==> src/rtl/gate_bist_controller_if.sv <==
// Bundle between the BIST controller and whoever configures and observes it.
// The controller takes the slave side; the gate-model harness takes the master side.
interface gate_bist_controller_if #(
   parameter int IN_W  = 13,
   parameter int OUT_W = 10
);
   logic             start;
   logic             abort;
   logic [OUT_W-1:0] golden;
   logic [OUT_W-1:0] resp_in;
   logic [IN_W-1:0]  pat_out;
   logic             busy;
   logic             done;
   logic             pass;
   logic [OUT_W-1:0] signature;

   modport master (
      output start, abort, golden, resp_in,
      input  pat_out, busy, done, pass, signature
   );

   modport slave (
      input  start, abort, golden, resp_in,
      output pat_out, busy, done, pass, signature
   );
endinterface

==> src/rtl/gate_bist_controller.sv <==
// BIST driver for the 13-in / 10-out gate models: LFSR pattern generation,
// one settle cycle per pattern, MISR compaction of the responses and a
// final signature compare against a golden value.
module gate_bist_controller #(
   parameter int          IN_W     = 13,
   parameter int          OUT_W    = 10,
   parameter int          PATTERNS = 256,
   parameter logic [12:0] SEED     = 13'h0001
) (
   input logic                 clk,
   input logic                 rst,
   gate_bist_controller_if.slave bus
);

   localparam int CNT_W = ($clog2(PATTERNS) < 1) ? 1 : $clog2(PATTERNS);
   localparam logic [CNT_W-1:0] LAST = CNT_W'(PATTERNS - 1);
   // x^3 term of the MISR feedback polynomial x^10+x^3+1
   localparam logic [OUT_W-1:0] MISR_TAP3 = OUT_W'(8);

   typedef enum logic [1:0] {IDLE, APPLY, CAPTURE, DONE} state_t;

   state_t           state;
   logic [IN_W-1:0]  lfsr;
   logic [IN_W-1:0]  lfsr_next;
   logic [OUT_W-1:0] misr;
   logic [OUT_W-1:0] misr_next;
   logic [CNT_W-1:0] count;
   logic             busy_q;
   logic             done_q;
   logic             pass_q;
   logic [OUT_W-1:0] sig_q;

   // Fibonacci LFSR, x^13+x^4+x^3+x+1, shifting toward the MSB
   assign lfsr_next = {lfsr[IN_W-2:0], lfsr[12] ^ lfsr[3] ^ lfsr[2] ^ lfsr[0]};

   // MISR step: rotate left, fold the MSB back into bit 3, xor in the response
   assign misr_next = {misr[OUT_W-2:0], misr[OUT_W-1]} ^ bus.resp_in
                      ^ (misr[OUT_W-1] ? MISR_TAP3 : '0);

   // Run sequencer with registered status outputs
   always_ff @(posedge clk or posedge rst) begin
      if (rst) begin
         state  <= IDLE;
         lfsr   <= IN_W'(SEED);
         misr   <= '0;
         count  <= '0;
         busy_q <= 1'b0;
         done_q <= 1'b0;
         pass_q <= 1'b0;
         sig_q  <= '0;
      end else begin
         case (state)
            IDLE, DONE: begin
               if (bus.start) begin
                  state  <= APPLY;
                  lfsr   <= IN_W'(SEED);
                  misr   <= '0;
                  count  <= '0;
                  busy_q <= 1'b1;
                  done_q <= 1'b0;
                  pass_q <= 1'b0;
               end
            end
            APPLY: begin
               if (bus.abort) begin
                  state  <= IDLE;
                  busy_q <= 1'b0;
                  done_q <= 1'b0;
                  pass_q <= 1'b0;
               end else begin
                  state <= CAPTURE;
               end
            end
            CAPTURE: begin
               if (bus.abort) begin
                  state  <= IDLE;
                  busy_q <= 1'b0;
                  done_q <= 1'b0;
                  pass_q <= 1'b0;
               end else begin
                  misr <= misr_next;
                  lfsr <= lfsr_next;
                  if (count == LAST) begin
                     state  <= DONE;
                     busy_q <= 1'b0;
                     done_q <= 1'b1;
                     sig_q  <= misr_next;
                     pass_q <= (misr_next == bus.golden);
                  end else begin
                     count <= count + 1'b1;
                     state <= APPLY;
                  end
               end
            end
            default: begin
               state  <= IDLE;
               busy_q <= 1'b0;
               done_q <= 1'b0;
               pass_q <= 1'b0;
            end
         endcase
      end
   end

   assign bus.pat_out   = lfsr;
   assign bus.busy      = busy_q;
   assign bus.done      = done_q;
   assign bus.pass      = pass_q;
   assign bus.signature = sig_q;

endmodule

==> src/flat_wrapper.sv <==
// flat-port wrapper written by rule: the top's interface ports become plain ports
module gate_bist_controller_flat 
#(
   parameter int          IN_W     = 13,
   parameter int          OUT_W    = 10,
   parameter int          PATTERNS = 256,
   parameter logic [12:0] SEED     = 13'h0001
)
  (clk, rst, bus_start, bus_abort, bus_golden, bus_resp_in, bus_pat_out, bus_busy, bus_done, bus_pass, bus_signature);
  gate_bist_controller_if #(.IN_W(IN_W), .OUT_W(OUT_W)) bus_i ();
  input logic clk;
  input logic rst;
  input wire logic [$bits(bus_i.start)-1:0] bus_start;
  input wire logic [$bits(bus_i.abort)-1:0] bus_abort;
  input wire logic [$bits(bus_i.golden)-1:0] bus_golden;
  input wire logic [$bits(bus_i.resp_in)-1:0] bus_resp_in;
  output wire logic [$bits(bus_i.pat_out)-1:0] bus_pat_out;
  output wire logic [$bits(bus_i.busy)-1:0] bus_busy;
  output wire logic [$bits(bus_i.done)-1:0] bus_done;
  output wire logic [$bits(bus_i.pass)-1:0] bus_pass;
  output wire logic [$bits(bus_i.signature)-1:0] bus_signature;
  assign bus_i.start = bus_start;
  assign bus_i.abort = bus_abort;
  assign bus_i.golden = bus_golden;
  assign bus_i.resp_in = bus_resp_in;
  assign bus_pat_out = bus_i.pat_out;
  assign bus_busy = bus_i.busy;
  assign bus_done = bus_i.done;
  assign bus_pass = bus_i.pass;
  assign bus_signature = bus_i.signature;
  gate_bist_controller #(.IN_W(IN_W), .OUT_W(OUT_W), .PATTERNS(PATTERNS), .SEED(SEED)) u_core (.clk(clk), .rst(rst), .bus(bus_i));
endmodule
==> config.mk <==
export PLATFORM = ihp-sg13g2
export DESIGN_NAME = gate_bist_controller_flat
export DESIGN_NICKNAME = d
export VERILOG_FILES = /design/src/rtl/gate_bist_controller_if.sv /design/src/rtl/gate_bist_controller.sv /design/src/flat_wrapper.sv
export SDC_FILE = /design/constraint.sdc
export NUM_CORES = 1
export LEC_CHECK = 0
export ABC_AREA = 1
export BUFFER_PORTS_ARGS = -buffer_cell sg13g2_buf_2
export CORE_MARGIN = 20
export CORE_UTILIZATION = 35
export CTS_CLUSTER_SIZE = 8
export DETAILED_ROUTE_END_ITERATION = 16
export PLACE_DENSITY = 0.67
export SLEW_MARGIN = 20
export SYNTH_ARGS = -nofsm -noshare
export SYNTH_HDL_FRONTEND = slang
export SYNTH_SLANG_ARGS = --single-unit
export TNS_END_PERCENT = 20
==> constraint.sdc <==
create_clock -name clk -period 3.42 [get_ports clk]
set_clock_uncertainty 0.2 [all_clocks]
set_input_delay 0.684 -clock clk [delete_from_list [all_inputs] [get_ports clk]]
set_output_delay 0.684 -clock clk [all_outputs]
set_load 0.02 [all_outputs]
==> results of run 1 <==
[worst reg2reg max path: stages (launching register included)]
cell	delay [ns]
dfrbpq_1	0.24
nand3_1	0.15
nor3_2	0.15
nand2_1	0.11
nor2_2	0.10
nand3_1	0.28
buf_1	0.21
buf_1	0.17
o21ai_1	0.13
[cell type report]
cell class                 count  area, um^2  share of cell area [%]
clock buffer                   9         131                    2.71
clock inverter                 2        10.9                   0.226
inverter                      30         167                    3.47
multi-input combinational    186        1700                    35.2
sequential                    46        2250                    46.8
timing repair buffer          64         555                    11.5
[layout by cell type, fill, tap and decap left out]
cell type / netlist / routed
xor2_1: 9 / 9
nand2_2: 3 / 3
a21o_1: 5 / 5
nor3_2: 1 / 1
or2_1: 1 / 1
nand3_1: 25 / 25
nor2_1: 24 / 24
nand4_1: 1 / 1
buf_2: 2 / 50
nor2_2: 3 / 3
inv_2: 2 / 2
nor3_1: 12 / 12
buf_1: 3 / 14
and2_1: 1 / 1
buf_4: 1 / 9
xnor2_1: 10 / 10
nand2_1: 49 / 49
o21ai_1: 29 / 29
nand2b_1: 2 / 2
dfrbpq_1: 46 / 46
inv_1: 28 / 30
a21oi_1: 6 / 6
nor2b_1: 5 / 5
[layer usage]
layer / share of wire [%] / vias to the layer above
Metal1: - / 1039
Metal2: 59 / 831
Metal3: 40 / 10
Metal4: 0.74 / 0
Metal5: 0 / -
[through the flow]
stage               std cells  setup slack [ns]  hold WS (ns)  instance area, um^2
floorplan                 270              1.52        0.0721                 4220
global placement          326              1.33        0.0754                 4670
detailed placement        326              1.24        0.0797                 4670
CTS                       337              1.47        0.0926                 4810
global route              337              1.33         0.111                 4810
finish                    337              1.47        0.0898                 4810
[flip-flops by register name (all words and copies together), names as in the netlist]
signal,flops
u_core.bus.signature,10
u_core.bus.done,1
u_core.count,8
u_core.bus.busy,1
u_core.misr,10
u_core.state,2
u_core.bus.pass,1
u_core.bus.pat_out,13
[report_power, final]
part	switching (mW)	internal [mW]
Clock	0.112	0.0984
Sequential	0.0421	0.828
Combinational	0.192	0.107
Total	0.346	1.03
[worst paths after layout]
kind | end | slack [ns]
worst max-delay path | u_core.bus.signature[5] | 1.47
worst min-delay path | u_core.bus.busy | 0.09
worst max register to register | u_core.bus.signature[5] | 1.54
worst min register to register | u_core.bus.busy | 0.09
max in group asynchronous | u_core.bus.signature[5] | 1.65
min in group asynchronous | u_core.misr[6] | 0.63
[logic make-up after synthesis]
group	Yosys count	synth area share, %
xor gates and xnor gates	19	6.54
AOI/OAI and AO/OA	40	9.03
buffers and inverters	38	6.37
and+or+nand+nor	127	24.6
DFF	46	53.4
==> results.toml, run 1 <==
[cells_and_area]
n_fill_cell = 737
areaGrowthSynthToFinish_pct = 14.1
nets = 361
antennaDiodeCount = 0
postLayoutCoreUtil_pct = 41.6
layout-drive-gt1-share_pct = 20.2

[clock_tree]
cts_num_sinks = 46
cts_tree = "built"
clk_pin_slew_ns = 0.04
htreeDepth = 3
ctsRootBufferMaster = "buf_4"
ctsResizeCount = 0
clk_latency_ns = 0.23
cts_made_buffers = 9
cts_setup_buffers = 0
postCtsHoldBufs = 0
max-clock-path-buffers = 2

[sta]
slew_headroom_pct = 87.8
slew_viol_final = 0
period_minus_slack_ns = 1.95
rsz0062_at_grt = "no"
worst_pin_slew_ns = 0.307
max_freq_ghz = 0.512
drv_fanout = 0
setup_viol = 0
period_share_pct = 57.1
hold_violations = 0
tns_ns = 0

[detailed_routing]
vias_per_cell = 5.58
metal2_length_um = 4520
routed_wl_um = 7690
routed-via-count = 1880
final_antenna_net_count = 0
wl_metal4_um = 57
wl_metal3_um = 3110
wl_per_cell_um = 22.8
dr.pass1.iters = 4
route.detailed.drc = 0
drt_iter0_markers = 71

[hold_path]
hold_depth = 2
min_path_type = "flip-flop to flip-flop"
hold_start = "u_core.bus.busy"

[floorplanning]
pin_count = 50
die_h_um = 150
start_util_pct = 36.4
die-width_um = 150
rows = 28
coreArea_mm2 = 0.0116
well_tap_count = 0
die-area_mm2 = 0.0224

[grt]
grt_pass1_wl_um = 12000
metal3_usage_pct = 7.20
track_usage_pct = 4.93
grt_pass1_vias = 1921
use_metal4_pct = 0
metal2_usage_pct = 13.3
top_usage_layer = "Metal2"
grt_max_degree = 9
grt_overflow = 0
antenna_found_initial = 0

[critical_path]
cp.required_ns = 3.31
crit_path_max_incr_delay_ns = 0.29
critPathSlowestCell = "nand3_1"
startpoint = "bus_abort"
cp_top_family = "buffers and inverters"
start_kind = "primary input"
reg2regPathDepth = 8
crit_path_end_kind = "flip-flop"
cp.buffers_inverters = 5
path_class = "primary input to flip-flop"
cp.depth = 8
crit_arrival_ns = 1.84
crit_chain = "buf_2, inv_1, nand2_2, inv_2, nand3_1, buf_1, buf_1, o21ai_1"
worst_path_most_repeated_cell = "buf_1"
cp_max_fo = 8
reg2reg_from = "u_core.count[0]"

[placed_design]
dp_hpwl_um = 6230
gp_congestion = 0.488
portBuffers = 49

[pwr]
total_power_mw = 1.38
power.density_mw_per_mm2 = 287
power.leakage_nw = 439
peakVddDrop_mv = 1.69

[job]
max_cap_violations = 0

[logic_synthesis]
yosys_register_bits = 46
ys_seq_area_share_pct = 53.4
yosysMostFrequentCell = "nand2_1"
syn_nets = 294
yosysTopAreaCellShare_pct = 53.4
ys_top_cells_by_area = "dfrbpq_1 53%, nand2_1 8.4%, o21ai_1 6.2%"
synth_ff_type = "dfrbpq_1"
syn_avg_cell_area_um2 = 15.6
syn_area_mm2 = 0.00422
synth_cells = 270
ys_types = 24
synth_largest_area_cell = "dfrbpq_1"
synth_commonest_cells = "49 x nand2_1, 46 x dfrbpq_1, 29 x o21ai_1, 28 x inv_1, 25 x nand3_1"
yosys_warnings = 1

[outcome]
status = "finished, final reports clean"
Power figures use the tool's default switching activity.
==> run 2: changes to the inputs <==
PLACE_DENSITY = 0.69   (was 0.67)
clock period = 1.7 ns   (was 3.42 ns; I/O delays follow)
==> results.toml, run 2 (same netlist as run 1, synthesis figures left out) <==
[sta]
max_freq_ghz = 0.664
hold_violations = 0
period_minus_slack_ns = 1.51
period_share_pct = 88.6
tns_ns = 0
drv_fanout = 0
slew_viol_final = 0
slew_headroom_pct = 90.9
setup_viol = 0
worst_slack_ns = 0.194
rsz0062_at_grt = "no"
worst_pin_slew_ns = 0.229

[grt]
antenna_found_initial = 0
grt_pass1_vias = 2001
track_usage_pct = 5.06
top_usage_layer = "Metal2"
grt_overflow = 0
metal3_usage_pct = 8.06
grt_max_degree = 9
metal2_usage_pct = 12.7
use_metal4_pct = 0
grt_pass1_wl_um = 12500

[pwr]
comb_power_share_pct = 22.0
peakVddDrop_mv = 8.33
power.leakage_nw = 438
power_frac_clock_pct = 15.5
p_sw_mw = 0.706
internal_power_mw = 2.08
pwr-share-seq_pct = 62.5
p_sw_share_pct = 25.3
power.density_mw_per_mm2 = 575

[clock_tree]
clk_latency_ns = 0.23
cts_setup_buffers = 0
cts_tree = "built"
ctsRootBufferMaster = "buf_4"
max-clock-path-buffers = 2
ctsResizeCount = 0
cts_made_buffers = 9
clk_pin_slew_ns = 0.05
postCtsHoldBufs = 0
cts_num_sinks = 46
htreeDepth = 3

[detailed_routing]
dr.pass1.iters = 4
drt_iter0_markers = 77
wl_per_cell_um = 23.4
final_antenna_net_count = 0
routed-via-count = 1880
route.detailed.drc = 0
routed_wl_um = 8020
vias_per_cell = 5.50

[critical_path]
start_kind = "flip-flop"
crit_arrival_ns = 1.41
crit_path_max_incr_delay_ns = 0.22
worst_path_most_repeated_cell = "nand3_1"
critPathSlowestCell = "dfrbpq_1"
path_class = "flip-flop to flip-flop"
crit_path_end_kind = "flip-flop"
cp_max_fo = 8
crit_chain = "nand3_1, nor3_2, nand2_1, nor2_2, nand3_1, buf_1, o21ai_1"
cp.required_ns = 1.60

[placed_design]
gp_congestion = 0.506
dp_slack_ns = 0.175
placed_area_mm2 = 0.00471
portBuffers = 49
dp_hpwl_um = 6430

[floorplanning]
die-width_um = 150
well_tap_count = 0
die-area_mm2 = 0.0224
pin_count = 50
rows = 28
die_h_um = 150
start_util_pct = 36.4
coreArea_mm2 = 0.0116

[outcome]
status = "finished, final reports clean"

[cells_and_area]
finish.instance_area_mm2 = 0.00485
postLayoutCoreUtil_pct = 41.9
areaGrowthSynthToFinish_pct = 15.0
layout_commonest_cell = "buf_2"
nets = 366
final_cell_mix = "50 x buf_2, 49 x nand2_1, 46 x dfrbpq_1, 30 x inv_1, 29 x o21ai_1"
layout-drive-gt1-share_pct = 19.9
antennaDiodeCount = 0
largest_register_ffs = 13

[hold_path]
min_path_type = "flip-flop to flip-flop"

[job]
max_cap_violations = 0
run 2: cell types whose count changed in the layout (fill, tap and decap cells not counted):
cell,delta
buf_1,+5
run 2: final cells by class:
type                    instances  area, um^2
fillers                       729        6730
flip-flops and latches         46        2250
multi-input cells             186        1700
repair buffers                 69         591
inverters                      30         167
clock buffers                   9         131
clock inverters                 2        10.9
run 2: power by group through the flow:
stage | clock network [mW] | logic [mW] | registers, mW
2_1_floorplan | 0 | 0.432 | 1.76
3_3_place_gp | 0 | 0.604 | 1.76
3_5_place_dp | 0 | 0.616 | 1.77
4_1_cts | 0.447 | 0.621 | 1.74
5_1_grt | 0.483 | 0.686 | 1.76
6_report | 0.431 | 0.613 | 1.74
run 2: routing by layer:
metal   wire (um)  share of wire (%)
Metal5          0                  0
Metal4        105                1.3
Metal3       3440                 43
Metal2       4470                 56
run 2: per-stage QoR:
step / instances / hold slack, ns / total power [mW]
final: 342 / 0.0884 / 2.79
after global routing: 342 / 0.115 / 2.92
after CTS: 342 / 0.0956 / 2.81
after detailed placement: 331 / 0.0816 / 2.38
after global placement: 331 / 0.0772 / 2.36
after floorplan: 270 / 0.0721 / 2.19
run 2: final timing paths:
| kind | slack, ns | end | depth (start not counted) | startpoint |
|---|---|---|---|---|
| min in group asynchronous | 0.35 | u_core.bus.pat_out[9] | 3 | rst |
| worst max register to register | 0.19 | u_core.bus.signature[0] | 7 | u_core.count[0] |
| worst min-delay path | 0.09 | u_core.bus.busy | 2 | u_core.bus.busy |
| max in group asynchronous | 0.70 | u_core.bus.signature[2] | 4 | rst |
| worst max-delay path | 0.19 | u_core.bus.signature[0] | 7 | u_core.count[0] |
| worst min register to register | 0.09 | u_core.bus.busy | 2 | u_core.bus.busy |
run 2: critical path, delay by kind of cell (launching register included):
kind | cells | cell delay, ns
buf+inv | 1 | 0.18
compound gates | 1 | 0.12
simple gates | 5 | 0.66
flops | 1 | 0.22
==> run 3: changes to the inputs <==
PLACE_DENSITY = 0.67   (was 0.69)
clock period = 1.9 ns   (was 1.7 ns; I/O delays follow)
==> results.toml, run 3 (same netlist as run 1, synthesis figures left out) <==
[outcome]
status = "finished, final reports clean"

[pwr]
power.density_mw_per_mm2 = 515
power.leakage_nw = 432
peakVddDrop_mv = 4.77

[placed_design]
placed_area_mm2 = 0.00472
place_inst = 330
gp_congestion = 0.490
dp_hpwl_um = 6360
portBuffers = 49

[sta]
period_share_pct = 86.0
tns_ns = 0
hold_ws_ns = 0.0917
rsz0062_at_grt = "no"
setup_viol = 0
slew_headroom_pct = 90.9
slew_viol_final = 0
drv_fanout = 0
max_freq_ghz = 0.612
period_minus_slack_ns = 1.63
worst_pin_slew_ns = 0.228
hold_violations = 0

[detailed_routing]
vias_per_cell = 5.57
wl_metal3_um = 3180
routed-via-count = 1899
route.detailed.drc = 0
wl_metal4_um = 67
wl_per_cell_um = 23.5
drt_iter0_markers = 87
final_antenna_net_count = 0
routed_wl_um = 8030
metal2_length_um = 4780
dr.pass1.iters = 4

[critical_path]
path_class = "flip-flop to flip-flop"
cp_max_fo = 8
crit_path_max_incr_delay_ns = 0.23
critPathSlowestCell = "dfrbpq_1"
cp.required_ns = 1.81
start_kind = "flip-flop"
crit_chain = "nand3_1, nor3_2, nand2_1, nor2_2, nand3_1, buf_1, buf_1, nand2_1, o21ai_1"
crit_path_end_kind = "flip-flop"
cp_top_family = "simple AND/OR/NAND/NOR gates"
crit_arrival_ns = 1.55
cp.buffers_inverters = 2

[cells_and_area]
layout_commonest_cell = "buf_2"
postLayoutCoreUtil_pct = 42.0
final_cell_mix = "52 x buf_2, 49 x nand2_1, 46 x dfrbpq_1, 30 x inv_1, 29 x o21ai_1"
finish.instance_area_mm2 = 0.00486
layout-drive-gt1-share_pct = 20.8
fin_cells = 341
n_fill_cell = 755
areaGrowthSynthToFinish_pct = 15.3
nets = 365
largest_register_ffs = 13
antennaDiodeCount = 0

[clock_tree]
cts_num_sinks = 46
htreeDepth = 3
postCtsHoldBufs = 0
cts_made_buffers = 9
ctsRootBufferMaster = "buf_4"
clk_latency_ns = 0.23
max-clock-path-buffers = 2
cts_setup_buffers = 0
cts_tree = "built"
ctsResizeCount = 0
clk_pin_slew_ns = 0.04

[floorplanning]
pin_count = 50
well_tap_count = 0
start_util_pct = 36.4
rows = 28
coreArea_mm2 = 0.0116
die_h_um = 150
die-width_um = 150
die-area_mm2 = 0.0224

[grt]
grt_pass1_vias = 1968
track_usage_pct = 5.24
grt_max_degree = 9
antenna_found_initial = 0
grt_pass1_wl_um = 12700
grt_overflow = 0

[hold_path]
min_path_type = "flip-flop to flip-flop"

[job]
max_cap_violations = 0
## run 3: cell types whose count changed in the layout (fill, tap and decap cells not counted), sizes merged
cell	before	now
buf	78	77
## run 3: worst paths after layout
check	start	endpoint	slack (ns)	cells past startpoint
min reg2reg	u_core.bus.done	u_core.bus.done	0.09	2
min in group asynchronous	rst	u_core.bus.pat_out[0]	0.33	2
max	u_core.count[0]	u_core.bus.signature[3]	0.27	9
min	u_core.bus.done	u_core.bus.done	0.09	2
max in group asynchronous	rst	u_core.bus.signature[0]	0.79	4
max reg2reg	u_core.count[0]	u_core.bus.signature[3]	0.27	9
## run 3: worst min-delay path, delay by kind of cell (launching register included)
kind,cells,cell delay [ns]
flops,1,0.18
simple gates,2,0.08
## run 3: routing by layer
layer / global-route usage, % / part of all wire (%)
Metal2: 14.5 / 60
Metal3: 7.33 / 40
Metal4: 0 / 0.83
Metal5: 0 / 0
## run 3: stage by stage
stage	worst slack (ns)	total power [mW]
final	0.265	2.50
after global routing	0.130	2.63
after CTS	0.269	2.53
after detailed placement	0.282	2.14
after global placement	0.385	2.13
after floorplan	0.309	1.96
## run 3: area by class of cell
type	instances	area, um^2	share of cell area [%]
clock buffers	9	131	2.69
clock inverters	2	10.9	0.224
inverters	30	167	3.43
multi-input cells	186	1700	34.9
flip-flops and latches	46	2250	46.3
repair buffers	68	604	12.4
## run 3: where the power goes
group	internal, mW	total (mW)	switching [mW]
sequential	1.49	1.56	0.0748
clock	0.177	0.386	0.209
combinational	0.198	0.552	0.355
total	1.86	2.50	0.638
